[src/rtl/div_freq_pkg.sv]
// Shared definitions for the multi-channel clock divider.
//   MIN_DIV  : smallest divisor a config write may program.
//   mode_e   : output shape per channel (square or single pulse).
//   half_up  : ceil(d/2), the high-time of a square-wave period.
package div_freq_pkg;

  localparam int unsigned MIN_DIV = 2;

  typedef enum logic {
    MODE_SQUARE = 1'b0,
    MODE_PULSE  = 1'b1
  } mode_e;

  // Evaluated at 64 bits so callers of any WIDTH up to 64 can zero-extend in and truncate out.
  function automatic logic [63:0] half_up(input logic [63:0] d);
    return (d >> 1) + {63'd0, d[0]};
  endfunction

endpackage

[src/rtl/div_freq_multi_if.sv]
// Config/control/status bundle of div_freq_multi.
//   Din, conf_div, conf_mode, ch_sel : config write (divisor, strobe, mode, target channel)
//   ctrl_tr_dat                      : per-channel run enable
//   clk_out, tick, pending, cfg_err  : per-channel outputs and config-reject pulse
// master = the controller driving config, slave = the divider.
interface div_freq_multi_if #(
  parameter int unsigned WIDTH = 32,
  parameter int unsigned N_CH  = 4,
  parameter int unsigned CH_W  = 2
);
  logic [WIDTH-1:0] Din;
  logic             conf_div;
  logic             conf_mode;
  logic [CH_W-1:0]  ch_sel;
  logic [N_CH-1:0]  ctrl_tr_dat;
  logic [N_CH-1:0]  clk_out;
  logic [N_CH-1:0]  tick;
  logic [N_CH-1:0]  pending;
  logic             cfg_err;

  modport master (
    output Din, conf_div, conf_mode, ch_sel, ctrl_tr_dat,
    input  clk_out, tick, pending, cfg_err
  );

  modport slave (
    input  Din, conf_div, conf_mode, ch_sel, ctrl_tr_dat,
    output clk_out, tick, pending, cfg_err
  );
endinterface

[src/rtl/div_freq_ch.sv]
// One divider channel: period counter, active/shadow divisor and mode, registered outputs.
//   clk, reset : system clock, async active-low reset
//   en         : run enable; low parks the counter at D-1 and forces outputs low
//   wr         : validated config write addressed to this channel
//   din        : divisor for the write; mode_in : mode for the write
//   clk_out    : divided output; tick : first cycle of each period
//   pending    : a shadow divisor waits for the next period boundary
module div_freq_ch
  import div_freq_pkg::*;
#(
  parameter int unsigned WIDTH   = 32,
  parameter int unsigned DEF_DIV = 2
) (
  input  logic             clk,
  input  logic             reset,
  input  logic             en,
  input  logic             wr,
  input  logic [WIDTH-1:0] din,
  input  logic             mode_in,
  output logic             clk_out,
  output logic             tick,
  output logic             pending
);

  logic [WIDTH-1:0] d_q, d_nxt, sh_q, sh_nxt, cnt_q, cnt_nxt, half;
  mode_e            mode_q, mode_nxt, shm_q, shm_nxt;
  logic             pend_q, pend_nxt, clk_q, clk_nxt, tick_q, tick_nxt, wrap;

  always_comb begin
    d_nxt    = d_q;
    mode_nxt = mode_q;
    sh_nxt   = sh_q;
    shm_nxt  = shm_q;
    pend_nxt = pend_q;
    cnt_nxt  = cnt_q;
    clk_nxt  = 1'b0;
    tick_nxt = 1'b0;
    wrap     = en && (cnt_q == d_q - 1'b1);

    // A parked or wrapping counter is a safe point to switch divisor: take the write directly,
    // otherwise promote a waiting shadow. Mid-period writes only land in the shadow.
    if (!en || wrap) begin
      if (wr) begin
        d_nxt    = din;
        mode_nxt = mode_e'(mode_in);
        sh_nxt   = din;
        shm_nxt  = mode_e'(mode_in);
      end else if (pend_q) begin
        d_nxt    = sh_q;
        mode_nxt = shm_q;
      end
      pend_nxt = 1'b0;
    end else if (wr) begin
      sh_nxt   = din;
      shm_nxt  = mode_e'(mode_in);
      pend_nxt = 1'b1;
    end

    half = WIDTH'(half_up(64'(d_nxt)));

    if (!en) begin
      cnt_nxt = d_nxt - 1'b1;
    end else begin
      cnt_nxt  = wrap ? '0 : cnt_q + 1'b1;
      tick_nxt = (cnt_nxt == '0);
      clk_nxt  = (mode_nxt == MODE_PULSE) ? (cnt_nxt == '0) : (cnt_nxt < half);
    end
  end

  always_ff @(posedge clk or negedge reset) begin
    if (!reset) begin
      d_q    <= WIDTH'(DEF_DIV);
      sh_q   <= WIDTH'(DEF_DIV);
      mode_q <= MODE_SQUARE;
      shm_q  <= MODE_SQUARE;
      cnt_q  <= WIDTH'(DEF_DIV - 1);
      pend_q <= 1'b0;
      clk_q  <= 1'b0;
      tick_q <= 1'b0;
    end else begin
      d_q    <= d_nxt;
      sh_q   <= sh_nxt;
      mode_q <= mode_nxt;
      shm_q  <= shm_nxt;
      cnt_q  <= cnt_nxt;
      pend_q <= pend_nxt;
      clk_q  <= clk_nxt;
      tick_q <= tick_nxt;
    end
  end

  assign clk_out = clk_q;
  assign tick    = tick_q;
  assign pending = pend_q;

endmodule

[src/rtl/div_freq_multi.sv]
// Multi-channel programmable clock divider.
//   clk, reset : system clock, async active-low reset
//   bus        : config write, run enables, per-channel outputs and cfg_err (div_freq_multi_if)
// Config writes are validated here (divisor >= MIN_DIV, channel in range); rejected writes
// raise cfg_err for one cycle and touch nothing. Accepted writes go to one div_freq_ch.
module div_freq_multi
  import div_freq_pkg::*;
#(
  parameter int unsigned WIDTH   = 32,
  parameter int unsigned N_CH    = 4,
  parameter int unsigned DEF_DIV = 2
) (
  input  logic           clk,
  input  logic           reset,
  div_freq_multi_if.slave bus
);

  localparam int unsigned CH_W = (N_CH > 1) ? $clog2(N_CH) : 1;
  // One extra bit so N_CH itself is representable when it is a power of two.
  localparam logic [CH_W:0] NChLim = (CH_W + 1)'(N_CH);

  logic            din_ok, sel_ok, valid, err_q;
  logic [N_CH-1:0] wr, clk_out_v, tick_v, pend_v;

  assign din_ok = (bus.Din >= WIDTH'(MIN_DIV));
  assign sel_ok = ({1'b0, bus.ch_sel} < NChLim);
  assign valid  = bus.conf_div && din_ok && sel_ok;

  always_ff @(posedge clk or negedge reset) begin
    if (!reset) err_q <= 1'b0;
    else        err_q <= bus.conf_div && !valid;
  end

  for (genvar i = 0; i < N_CH; i++) begin : g_ch
    assign wr[i] = valid && (bus.ch_sel == CH_W'(i));

    div_freq_ch #(
      .WIDTH  (WIDTH),
      .DEF_DIV(DEF_DIV)
    ) u_ch (
      .clk    (clk),
      .reset  (reset),
      .en     (bus.ctrl_tr_dat[i]),
      .wr     (wr[i]),
      .din    (bus.Din),
      .mode_in(bus.conf_mode),
      .clk_out(clk_out_v[i]),
      .tick   (tick_v[i]),
      .pending(pend_v[i])
    );
  end

  assign bus.clk_out = clk_out_v;
  assign bus.tick    = tick_v;
  assign bus.pending = pend_v;
  assign bus.cfg_err = err_q;

endmodule
[src/flat_wrapper.sv]
// flat-port wrapper written by rule: the top's interface ports become plain ports
module div_freq_multi_flat import div_freq_pkg::*;
#(
  parameter int unsigned WIDTH   = 32,
  parameter int unsigned N_CH    = 4,
  parameter int unsigned DEF_DIV = 2
)
  (clk, reset, bus_Din, bus_conf_div, bus_conf_mode, bus_ch_sel, bus_ctrl_tr_dat, bus_clk_out, bus_tick, bus_pending, bus_cfg_err);
  div_freq_multi_if #(.WIDTH(WIDTH), .N_CH(N_CH)) bus_i ();
  input  logic clk;
  input  logic reset;
  input wire logic [$bits(bus_i.Din)-1:0] bus_Din;
  input wire logic [$bits(bus_i.conf_div)-1:0] bus_conf_div;
  input wire logic [$bits(bus_i.conf_mode)-1:0] bus_conf_mode;
  input wire logic [$bits(bus_i.ch_sel)-1:0] bus_ch_sel;
  input wire logic [$bits(bus_i.ctrl_tr_dat)-1:0] bus_ctrl_tr_dat;
  output wire logic [$bits(bus_i.clk_out)-1:0] bus_clk_out;
  output wire logic [$bits(bus_i.tick)-1:0] bus_tick;
  output wire logic [$bits(bus_i.pending)-1:0] bus_pending;
  output wire logic [$bits(bus_i.cfg_err)-1:0] bus_cfg_err;
  assign bus_i.Din = bus_Din;
  assign bus_i.conf_div = bus_conf_div;
  assign bus_i.conf_mode = bus_conf_mode;
  assign bus_i.ch_sel = bus_ch_sel;
  assign bus_i.ctrl_tr_dat = bus_ctrl_tr_dat;
  assign bus_clk_out = bus_i.clk_out;
  assign bus_tick = bus_i.tick;
  assign bus_pending = bus_i.pending;
  assign bus_cfg_err = bus_i.cfg_err;
  div_freq_multi #(.WIDTH(WIDTH), .N_CH(N_CH), .DEF_DIV(DEF_DIV)) u_core (.clk(clk), .reset(reset), .bus(bus_i));
endmodule
[config.mk]
export PLATFORM = asap7
export DESIGN_NAME = div_freq_multi_flat
export DESIGN_NICKNAME = d
export VERILOG_FILES = /design/src/rtl/div_freq_pkg.sv /design/src/rtl/div_freq_multi_if.sv /design/src/rtl/div_freq_ch.sv /design/src/rtl/div_freq_multi.sv /design/src/flat_wrapper.sv
export SDC_FILE = /design/constraint.sdc
export NUM_CORES = 2
export LEC_CHECK = 0
export BUFFER_PORTS_ARGS = -buffer_cell BUFx2_ASAP7_75t_R
export CORE_AREA = 1 1 28.4 55.9
export CORNER = TC
export DETAILED_ROUTE_END_ITERATION = 8
export DIE_AREA = 0 0 29.4 56.9
export GPL_TIMING_DRIVEN = 0
export PLACE_DENSITY_LB_ADDON = 0.2
export SLEW_MARGIN = 15
export SYNTH_ARGS = -nofsm -noshare
export SYNTH_HDL_FRONTEND = slang
export SYNTH_HIERARCHICAL = 1
export SYNTH_MINIMUM_KEEP_SIZE = 0
export SYNTH_SLANG_ARGS = --single-unit
export TNS_END_PERCENT = 20
[constraint.sdc]
# times in ps, capacitances in fF
create_clock -name clk -period 1340 [get_ports clk]
set_input_delay 0 -clock clk [delete_from_list [all_inputs] [get_ports clk]]
set_output_delay 0 -clock clk [all_outputs]
set_load 2 [all_outputs]
[asap7_excerpts/config.mk]
# Some lines of asap7/config.mk
# A value set with ?= is a default, which the design's own settings replace.
export DONT_USE_CELLS          = *x1p*_ASAP7* *xp*_ASAP7*
export DONT_USE_CELLS          += SDF* ICG*
export IO_PLACER_H             ?= M4
export IO_PLACER_V             ?= M5
export MIN_ROUTING_LAYER       ?= M2
export MIN_CLK_ROUTING_LAYER   ?= M4
export MAX_ROUTING_LAYER       ?= M7
[asap7_excerpts/tech.lef]
# Some lines of asap7/lef/asap7_tech_1x_201209.lef
LAYER M1
  TYPE ROUTING ;
  DIRECTION VERTICAL ;
  PITCH 0.036 ;
  WIDTH 0.018 ;
END M1
LAYER M2
  TYPE ROUTING ;
  DIRECTION HORIZONTAL ;
  WIDTH 0.018 ;
  PITCH 0.045 0.036 ;
END M2
LAYER M3
  TYPE ROUTING ;
  DIRECTION VERTICAL ;
  PITCH 0.036 ;
  WIDTH 0.018 ;
END M3
LAYER M4
  TYPE ROUTING ;
  DIRECTION HORIZONTAL ;
  PITCH 0.048 ;
  WIDTH 0.024 ;
END M4
LAYER M5
  TYPE ROUTING ;
  DIRECTION VERTICAL ;
  PITCH 0.048 ;
  WIDTH 0.024 ;
END M5
LAYER M6
  TYPE ROUTING ;
  DIRECTION HORIZONTAL ;
  PITCH 0.064 ;
  WIDTH 0.032 ;
END M6
LAYER M7
  TYPE ROUTING ;
  DIRECTION VERTICAL ;
  PITCH 0.064 ;
  WIDTH 0.032 ;
  TYPE ROUTING ;
  DIRECTION VERTICAL ;
END M7
# Some lines of asap7/lef/asap7sc7p5t_28_R_1x_220121a.lef
SITE asap7sc7p5t
  CLASS CORE ;
  SIZE 0.054 BY 0.270 ;
END asap7sc7p5t
[asap7_excerpts/setRC.tcl]
# Some lines of asap7/setRC.tcl
# kohm/um and fF/um, for estimates until the routed wires are extracted.
set_layer_rc -layer M2 -resistance 4.62311E-02 -capacitance 1.84542E-01
set_layer_rc -layer M3 -resistance 3.63251E-02 -capacitance 1.53955E-01
set_layer_rc -layer M4 -resistance 2.03083E-02 -capacitance 1.89434E-01
set_layer_rc -layer M5 -resistance 1.93005E-02 -capacitance 1.71593E-01
set_layer_rc -layer M6 -resistance 1.18619E-02 -capacitance 1.76146E-01
set_layer_rc -layer M7 -resistance 1.25311E-02 -capacitance 1.47030E-01
set_wire_rc -signal -resistance 3.23151E-02 -capacitance 1.73323E-01
set_wire_rc -clock -resistance 5.13971E-02 -capacitance 1.44549E-01
[asap7_excerpts/cells.lib]
/* Parts of the Liberty data used for synthesis and timing (excerpt, values as in the source).
   Cells: for some kinds of gate, the type with the most total area after synthesis. It also covers
   part of the worst setup path after layout. Some of that path's arcs have their delay table, with
   only the index points near the path's slews and loads. Of an arc's conditions, only those that
   set its delay on the path are kept. Further tables are examples, with their first few index
   points only. All files have the units and conditions of the first. Everything else is left out.
   */
/* asap7/lib/NLDM/asap7sc7p5t_AO_RVT_TT_nldm_211120.lib.gz */
library (asap7sc7p5t_AO_RVT_TT_nldm_211120) {
  delay_model : table_lookup;
  capacitive_load_unit (1,ff);
  leakage_power_unit : "1pW";
  time_unit : "1ps";
  voltage_unit : "1V";
  nom_temperature : 25;
  nom_voltage : 0.7;
  operating_conditions (PVT_0P7V_25C) {
    process : 1;
    temperature : 25;
    voltage : 0.7;
  }
  lu_table_template (delay_template_7x7_x1) {
    variable_1 : input_net_transition;
    variable_2 : total_output_net_capacitance;
  }
  cell (AO22x1_ASAP7_75t_R) {
    area : 0.13122;
    pin (Y) {
      direction : output;
      function : "(A1 * A2) + (B1 * B2)";
      max_capacitance : 46.08;
      timing () {
        related_pin : "B2";
        timing_sense : positive_unate;
        timing_type : combinational;
        when : "(!A1 * A2 * B1)";
        cell_fall (delay_template_7x7_x1) {
          index_1 ("5, 10");
          index_2 ("1.44, 2.88, 5.76");
          values ( \
            "27.3242, 32.862, 42.7821", \
            "28.6138, 34.2984, 44.1288" \
          );
        }
      }
    }
    pin (A1) {
      direction : input;
      capacitance : 0.373286;
    }
    pin (A2) {
      direction : input;
      capacitance : 0.408576;
    }
    pin (B1) {
      direction : input;
      capacitance : 0.396932;
    }
    pin (B2) {
      direction : input;
      capacitance : 0.423442;
    }
  }
}
/* asap7/lib/NLDM/asap7sc7p5t_INVBUF_RVT_TT_nldm_220122.lib.gz */
library (asap7sc7p5t_INVBUF_RVT_TT_nldm_211120) {
  lu_table_template (delay_template_7x7_x1) {
    variable_1 : input_net_transition;
    variable_2 : total_output_net_capacitance;
  }
  cell (BUFx6f_ASAP7_75t_R) {
    area : 0.1458;
    pin (Y) {
      direction : output;
      function : "A";
      max_capacitance : 184.32;
      timing () {
        related_pin : "A";
        timing_sense : positive_unate;
        timing_type : combinational;
        cell_rise (delay_template_7x7_x1) {
          index_1 ("10, 20, 40");
          index_2 ("5.76, 11.52");
          values ( \
            "18.8364, 23.095", \
            "22.1322, 26.3731", \
            "27.1907, 31.4782" \
          );
        }
      }
    }
    pin (A) {
      direction : input;
      capacitance : 1.20287;
    }
  }
}
/* asap7/lib/NLDM/asap7sc7p5t_OA_RVT_TT_nldm_211120.lib.gz */
library (asap7sc7p5t_OA_RVT_TT_nldm_211120) {
  lu_table_template (delay_template_7x7_x1) {
    variable_1 : input_net_transition;
    variable_2 : total_output_net_capacitance;
  }
  cell (OA21x2_ASAP7_75t_R) {
    area : 0.10206;
    leakage_power () {
      value : 177.822;
    }
    pin (Y) {
      direction : output;
      function : "(A1 * B) + (A2 * B)";
      max_capacitance : 92.16;
      timing () {
        related_pin : "A1";
        timing_sense : positive_unate;
        timing_type : combinational;
        cell_fall (delay_template_7x7_x1) {
          index_1 ("20, 40");
          index_2 ("1.44, 2.88");
          values ( \
            "27.6404, 31.1131", \
            "32.2388, 35.7356" \
          );
        }
      }
    }
    pin (A1) {
      direction : input;
      capacitance : 0.554684;
    }
    pin (A2) {
      direction : input;
      capacitance : 0.584891;
    }
    pin (B) {
      direction : input;
      capacitance : 0.572654;
    }
  }
}
/* asap7/lib/NLDM/asap7sc7p5t_SEQ_RVT_TT_nldm_220123.lib */
library (asap7sc7p5t_SEQ_RVT_TT_nldm_220123) {
  power_lut_template (passive_power_template_7x1) {
    variable_1 : input_transition_time;
  }
  cell (DFFASRHQNx1_ASAP7_75t_R) {
    area : 0.37908;
    leakage_power () {
      value : 288.555;
    }
    pin (QN) {
      direction : output;
      function : "IQN";
      max_capacitance : 46.08;
    }
    pin (CLK) {
      direction : input;
      capacitance : 0.462899;
      internal_power () {
        when : "(!D * !RESETN * !SETN * !QN)";
        rise_power (passive_power_template_7x1) {
          index_1 ("5, 10");
          values ( \
            "0.267014, 0.264108" \
          );
        }
      }
    }
    pin (D) {
      direction : input;
      capacitance : 0.561679;
    }
    pin (RESETN) {
      direction : input;
      capacitance : 0.73979;
    }
    pin (SETN) {
      direction : input;
      capacitance : 1.07945;
    }
    ff (IQN,IQNN) {
      clear : "!SETN";
      clocked_on : "CLK";
      next_state : "!D";
      preset : "!RESETN";
    }
  }
}
/* asap7/lib/NLDM/asap7sc7p5t_SIMPLE_RVT_TT_nldm_211120.lib.gz */
library (asap7sc7p5t_SIMPLE_RVT_TT_nldm_211120) {
  lu_table_template (delay_template_7x7_x1) {
    variable_1 : input_net_transition;
    variable_2 : total_output_net_capacitance;
  }
  power_lut_template (power_template_7x7_x1) {
    variable_1 : input_transition_time;
    variable_2 : total_output_net_capacitance;
  }
  cell (AND4x1_ASAP7_75t_R) {
    area : 0.10206;
    pin (Y) {
      direction : output;
      function : "(A * B * C * D)";
      max_capacitance : 46.08;
      timing () {
        related_pin : "C";
        timing_sense : positive_unate;
        timing_type : combinational;
        cell_rise (delay_template_7x7_x1) {
          index_1 ("20, 40, 80, 160");
          index_2 ("1.44, 2.88");
          values ( \
            "36.1195, 43.0939", \
            "39.5005, 46.5106", \
            "44.717, 51.9098", \
            "52.7504, 60.1525" \
          );
        }
      }
    }
    pin (A) {
      direction : input;
      capacitance : 0.59462;
    }
    pin (B) {
      direction : input;
      capacitance : 0.552521;
    }
    pin (C) {
      direction : input;
      capacitance : 0.549304;
    }
    pin (D) {
      direction : input;
      capacitance : 0.567779;
    }
  }
  cell (OR4x2_ASAP7_75t_R) {
    area : 0.11664;
    pin (Y) {
      direction : output;
      function : "(A) + (B) + (C) + (D)";
      max_capacitance : 92.16;
      timing () {
        related_pin : "C";
        timing_sense : positive_unate;
        timing_type : combinational;
        cell_fall (delay_template_7x7_x1) {
          index_1 ("5, 10, 20");
          index_2 ("5.76, 11.52");
          values ( \
            "56.8779, 68.85", \
            "57.9563, 69.9492", \
            "59.9689, 71.9651" \
          );
        }
      }
    }
    pin (A) {
      direction : input;
      capacitance : 0.594252;
    }
    pin (B) {
      direction : input;
      capacitance : 0.551577;
    }
    pin (C) {
      direction : input;
      capacitance : 0.548324;
    }
    pin (D) {
      direction : input;
      capacitance : 0.565738;
    }
  }
  cell (XNOR2x2_ASAP7_75t_R) {
    area : 0.16038;
    leakage_power () {
      value : 236.537;
    }
    pin (Y) {
      direction : output;
      function : "(A * B) + (!A * !B)";
      max_capacitance : 92.16;
      internal_power () {
        related_pin : "B";
        when : "!A";
        rise_power (power_template_7x7_x1) {
          index_1 ("5, 10, 20");
          index_2 ("1.44, 2.88, 5.76");
          values ( \
            "0.489691, 0.497529, 0.505231", \
            "0.485732, 0.493245, 0.500665", \
            "0.479902, 0.487415, 0.495257" \
          );
        }
      }
    }
    pin (A) {
      direction : input;
      capacitance : 0.972655;
    }
    pin (B) {
      direction : input;
      capacitance : 0.940348;
    }
  }
}
# Use of the excerpt's cells after synthesis
# cell_type n total_area_um2
set synth_cells_by_type {}
lappend synth_cells_by_type {DFFASRHQNx1 405 153.527}
lappend synth_cells_by_type {XNOR2x2 348 55.812}
lappend synth_cells_by_type {OA21x2 280 28.577}
lappend synth_cells_by_type {AND4x1 204 20.820}
lappend synth_cells_by_type {AO22x1 36 4.724}
lappend synth_cells_by_type {BUFx6f 28 4.082}
lappend synth_cells_by_type {OR4x2 4 0.467}
lappend synth_cells_by_type {{types not in the excerpt (45)} 3299 327.977}
lappend synth_cells_by_type {total 4604 595.987}

# Cell delays on the worst setup path of the routed design
# Extracted parasitics: loads include the wires, and delays are computed at the effective capacitance, not at the whole load.
dict set report layout_launch {
  path_type {register -> register}
  launch_clk_at_ps 88.2
}
# cell_type pins edges input_wire_delay_ps in_slew_ps fanout load_fF cell_delay_ps t_out_ps
set layout_arcs {}
lappend layout_arcs {DFFASRHQNx1 {CLK to QN} {rise to rise} 0.0 17.4 7 6.23 84.6 172.8}
lappend layout_arcs {AND4x1 {A to Y} {rise to rise} 1.8 69.4 8 6.15 65.6 240.2}
lappend layout_arcs {AND4x1 {C to Y} {rise to rise} 1.1 63.4 2 2.78 49.0 290.3}
lappend layout_arcs {BUFx6f {A to Y} {rise to rise} 0.4 33.7 10 9.73 28.2 318.9}
lappend layout_arcs {XNOR2x2 {A to Y} {rise to fall} 1.3 20.1 3 3.15 42.6 362.8}
lappend layout_arcs {OR3x1 {C to Y} {fall to fall} 0.4 18.2 1 0.59 30.1 393.3}
lappend layout_arcs {OR5x1 {C to Y} {fall to fall} 0.0 10.8 1 0.91 45.4 438.8}
lappend layout_arcs {OR4x2 {C to Y} {fall to fall} 0.1 17.4 8 7.33 61.7 500.5}
lappend layout_arcs {OA21x2 {A2 to Y} {fall to fall} 1.6 40.9 1 0.65 32.5 534.7}
lappend layout_arcs {BUFx3 {A to Y} {fall to fall} 0.0 9.4 10 13.78 30.4 565.1}
lappend layout_arcs {BUFx6f {A to Y} {fall to fall} 5.5 42.5 10 13.37 33.1 603.7}
lappend layout_arcs {OA21x2 {A1 to Y} {fall to fall} 2.4 24.3 3 2.21 30.4 636.5}
lappend layout_arcs {OR4x1 {C to Y} {fall to fall} 0.2 14.3 5 6.63 61.5 698.2}
lappend layout_arcs {OR4x1 {C to Y} {fall to fall} 2.4 57.0 4 4.25 61.0 761.6}
lappend layout_arcs {AO32x1 {B1 to Y} {fall to fall} 0.6 40.6 2 2.22 45.6 807.7}
lappend layout_arcs {MAJx2 {B to Y} {fall to fall} 0.1 22.2 1 1.09 32.7 840.5}
lappend layout_arcs {MAJx2 {C to Y} {fall to fall} 0.1 10.9 1 1.06 28.0 868.6}
lappend layout_arcs {MAJx2 {C to Y} {fall to fall} 0.1 10.8 1 0.76 27.3 896.0}
lappend layout_arcs {AO22x1 {B2 to Y} {fall to fall} 0.1 9.8 1 1.94 30.4 926.5}
lappend layout_arcs {AOI22x1 {B2 to Y} {fall to rise} 0.3 19.8 1 0.72 15.8 942.6}
lappend layout_arcs {OA21x2 {B to Y} {rise to rise} 0.1 18.3 1 1.57 25.1 967.8}
dict set report layout_capture {
  arrival_ps 968.1
  t_required_ps 1408.9
  slack_ps 440.8
}

==> impl_metrics.py <==
metrics = {
    "worst_setup_path": {
        "worst_path_largest_cell_delay_ps": 85,
        "worst-path-max-fanout": 10,
        "worst_setup_path_end_kind": "flip-flop",
        "required_ps": 1409,
        "critical-path-slowest-cell": "DFFASRHQNx1",
        "setup.worst_path.start_class": "flip-flop",
        "cp.arrival_ps": 968,
        "reg2reg_setup_slack_ps": 441,
        "worstPathCellList": "AND4x1, AND4x1, BUFx6f, XNOR2x2, OR3x1, OR5x1, OR4x2, OA21x2, BUFx3, BUFx6f, OA21x2, OR4x1, OR4x1, AO32x1, MAJx2, MAJx2, MAJx2, AO22x1, AOI22x1, OA21x2",
        "timing_worst_setup_path_type": "flip-flop to flip-flop",
    },
    "global_route": {
        "grt_start_max_net_pins": 80,
        "global_route_wire_length_before_repair_mm": 26.0,
        "vias_in_the_first_global_route": 42546,
        "residual_overflow_from_global_routing": 0,
        "grt_usage": 0.126,
    },
    "routing": {
        "routed_wl_mm": 18.1,
        "dr_total_vias": 49063,
        "detailed_router_iteration_count_before_antenna_repair": 6,
        "drtAntennaViolNets": 0,
        "routedWlPerCell_um": 3.12,
        "vias_cell": 8.46,
        "detail_route.drc_violations": 0,
        "drt_iter0_drc": 1083,
    },
    "timing": {
        "tightest_slew_ps": 186,
        "slew_viol_final": 0,
        "timing.final.hold_violations": 0,
        "setup_viol": 0,
        "rsz0062_at_grt": "no",
        "timing.slew.headroom": 0.418,
        "fmax_ghz": 1.11,
        "finalHoldWorstSlack_ps": 15.2,
        "fin_crit_ps": 899,
        "final.period_utilization": 0.671,
        "timing.setup.tns_ps": 0,
        "fin_worst_skew_ps": 12.1,
        "postLayoutSetupSlackWorst_ps": 441,
    },
    "clock_network": {
        "cts_resized": 0,
        "clock_buffers_created_by_tritoncts": 24,
        "clock_root_buffer": "BUFx16f",
        "tritoncts_num_sinks": 405,
        "clk-insertion-delay-late_ps": 90,
        "post-cts-setup-buffer-count": 0,
        "cts_hold_repair.buffers": 190,
        "h-tree-depth": 1,
        "clock_path_buffers": 3,
        "clkSlewWorstSetupHoldPaths_ps": 17,
        "clock_tree_from_tritoncts": "done",
    },
    "run": {
        "cap_viol_max_count": 0,
    },
    "synth": {
        "synth_seq_area_share": 0.258,
        "synth_cell_types": 52,
        "synthXorXnorAreaFrac": 0.131,
        "synth_flop_cell": "DFFASRHQNx1",
        "post_synth_instance_area_um2": 596,
        "post_synth_and_or_nand_nor_area_fraction": 0.312,
        "synthAdderAreaFrac": 0.00705,
        "total_number_of_yosys_warnings": 37,
        "dominant_combinational_cell_family_by_area_after_synthesis": "simple AND/OR/NAND/NOR gates",
        "synth_compound_gate_area_share": 0.227,
        "netlist_instances": 4604,
        "synth_top_cells_by_area": "DFFASRHQNx1 26%, XNOR2x2 9.4%, OA21x2 4.8%, NAND2x1 4.8%, AND3x1 4.0%",
        "area_share_of_the_largest_cell_type_after_synthesis": 0.258,
        "yosysMostFrequentCell": "DFFASRHQNx1",
        "synthesis.area_per_instance_um2": 0.129,
        "yosys_register_bits": 405,
        "synth-async-reset-ratio": 1.00,
        "synth.cells.most_frequent": "405 x DFFASRHQNx1, 348 x XNOR2x2, 336 x INVx1",
        "netlist.top_cell.by_area": "DFFASRHQNx1",
    },
    "hold_path": {
        "min_path_type": "input port to async pin",
    },
    "final_layout": {
        "flow.area_growth_from_synthesis_pct": 11.1,
        "n_antenna_cell": 0,
        "final_layout_size_suffix_gt1_frac": 0.379,
        "final_core_util": 0.442,
        "finalNetCount": 5318,
        "final_area_um2": 662,
    },
    "floorplanning": {
        "dieWidth_um": 29.4,
        "die_h_um": 56.9,
        "fp.dieArea_um2": 1670,
        "initial_utilization": 0.398,
        "std_cell_rows": 203,
        "boundaryPins": 55,
        "coreArea_um2": 1500,
    },
    "place": {
        "port-buffer-count": 50,
        "placedInstanceArea_um2": 635,
        "place.detailed.hpwl_mm": 14.3,
        "place_ws_ps": 457,
        "place_congestion": 0.627,
    },
    "power_and_ir_drop": {
        "power_density_nw_per_um2": 2710,
        "power.leakage_nw": 487,
        "power.ir.vdd_worst_uv": 2320,
    },
    "run_status": {
        "status": "finished, final reports clean",
    },
}
metal layers:
metal	routed length, um	global-route usage	share of wire
M2	6300	0.278	0.35
M3	9730	0.287	0.54
M4	1550	0.0144	0.086
M5	522	0.0241	0.029
M6	4	0	0.00022
M7	0	0	0
path summary, 6_finish.rpt:
path,from,endpoint,cells past startpoint
worst max register to register,u_core/g_ch[1].u_ch/d_q[7],u_core/g_ch[1].u_ch/clk_out,20
worst min register to register,u_core/g_ch[2].u_ch/sh_q[9],u_core/g_ch[2].u_ch/sh_q[9],1
worst max-delay path,u_core/g_ch[1].u_ch/d_q[7],u_core/g_ch[1].u_ch/clk_out,20
max in group asynchronous,reset,u_core/g_ch[3].u_ch/cnt_q[0],9
min in group clk,bus_Din[25],u_core/g_ch[0].u_ch/sh_q[25],5
worst min-delay path,reset,u_core/g_ch[0].u_ch/cnt_q[4],6
sequential cells by signal, indices dropped and copies added, names as in the netlist:
register / count
u_core/g_ch.u_ch/sh_q: 128
u_core/g_ch.u_ch/mode_q: 4
u_core/g_ch.u_ch/clk_out: 4
u_core/g_ch.u_ch/cnt_q: 128
u_core/g_ch.u_ch/shm_q: 4
u_core/g_ch.u_ch/pending: 4
u_core/g_ch.u_ch/d_q: 128
u_core/bus.cfg_err: 1
u_core/g_ch.u_ch/tick: 4
worst max-delay path: cells and delay by family (launching register included):
kind	cells	cell delay, ps
xor+xnor	1	43
flops	1	85
compound gates	6	180
buf+inv	3	92
simple gates	7	374
fa+ha+maj	3	88
final cells by class:
type	count	area, um2
fillers	7493	836
multi-input cells	3562	404
flip-flops and latches	405	154
plain buffers	272	22.5
repair buffers	246	20.2
tie cells	405	17.7
inverters	360	16.2
well taps	508	14.8
clock buffers	32	11.9
clock inverters	11	1.52
logic make-up (layout without fill, tap and decap cells):
| kind of cell | count (synthesis) | count (layout) |
|---|---|---|
| compound gates | 1168 | 1168 |
| xor+xnor | 484 | 484 |
| fa+ha+maj | 32 | 32 |
| buf+inv | 632 | 921 |
| flops | 405 | 405 |
| other cells | 5 | 405 |
| simple gates | 1878 | 1878 |
report_power, final:
| group | internal [mW] | switching [mW] | total (mW) |
|---|---|---|---|
| Clock | 0.204 | 0.145 | 0.350 |
| Sequential | 0.400 | 0.0799 | 0.480 |
| Combinational | 0.468 | 0.498 | 0.966 |
| Total | 1.07 | 0.723 | 1.80 |
layout by cell type (no fill, tap or decap), types with 76 or more instances in the layout:
master,synthesis,layout
AND3x1,272,272
NOR2x1,117,117
AO21x1,256,256
OA21x2,280,280
AND5x1,76,76
OR2x2,164,164
INVx1,336,336
OAI21x1,176,176
BUFx2,200,439
OR4x1,78,78
AND2x2,212,212
XNOR2x2,348,348
AOI21x1,108,108
AND4x1,204,204
NAND2x1,324,324
DFFASRHQNx1,405,405
XOR2x2,116,116
TIEHIx1,5,405
OR3x1,220,220
metrics by stage:
stage / power, mW / cells
floorplan: 1.28 / 5004
global placement: 1.43 / 5562
detailed placement: 1.43 / 5568
CTS: 1.79 / 5801
global route: 1.85 / 5801
finish: 1.80 / 5801
(Power assumes the default switching activity.)
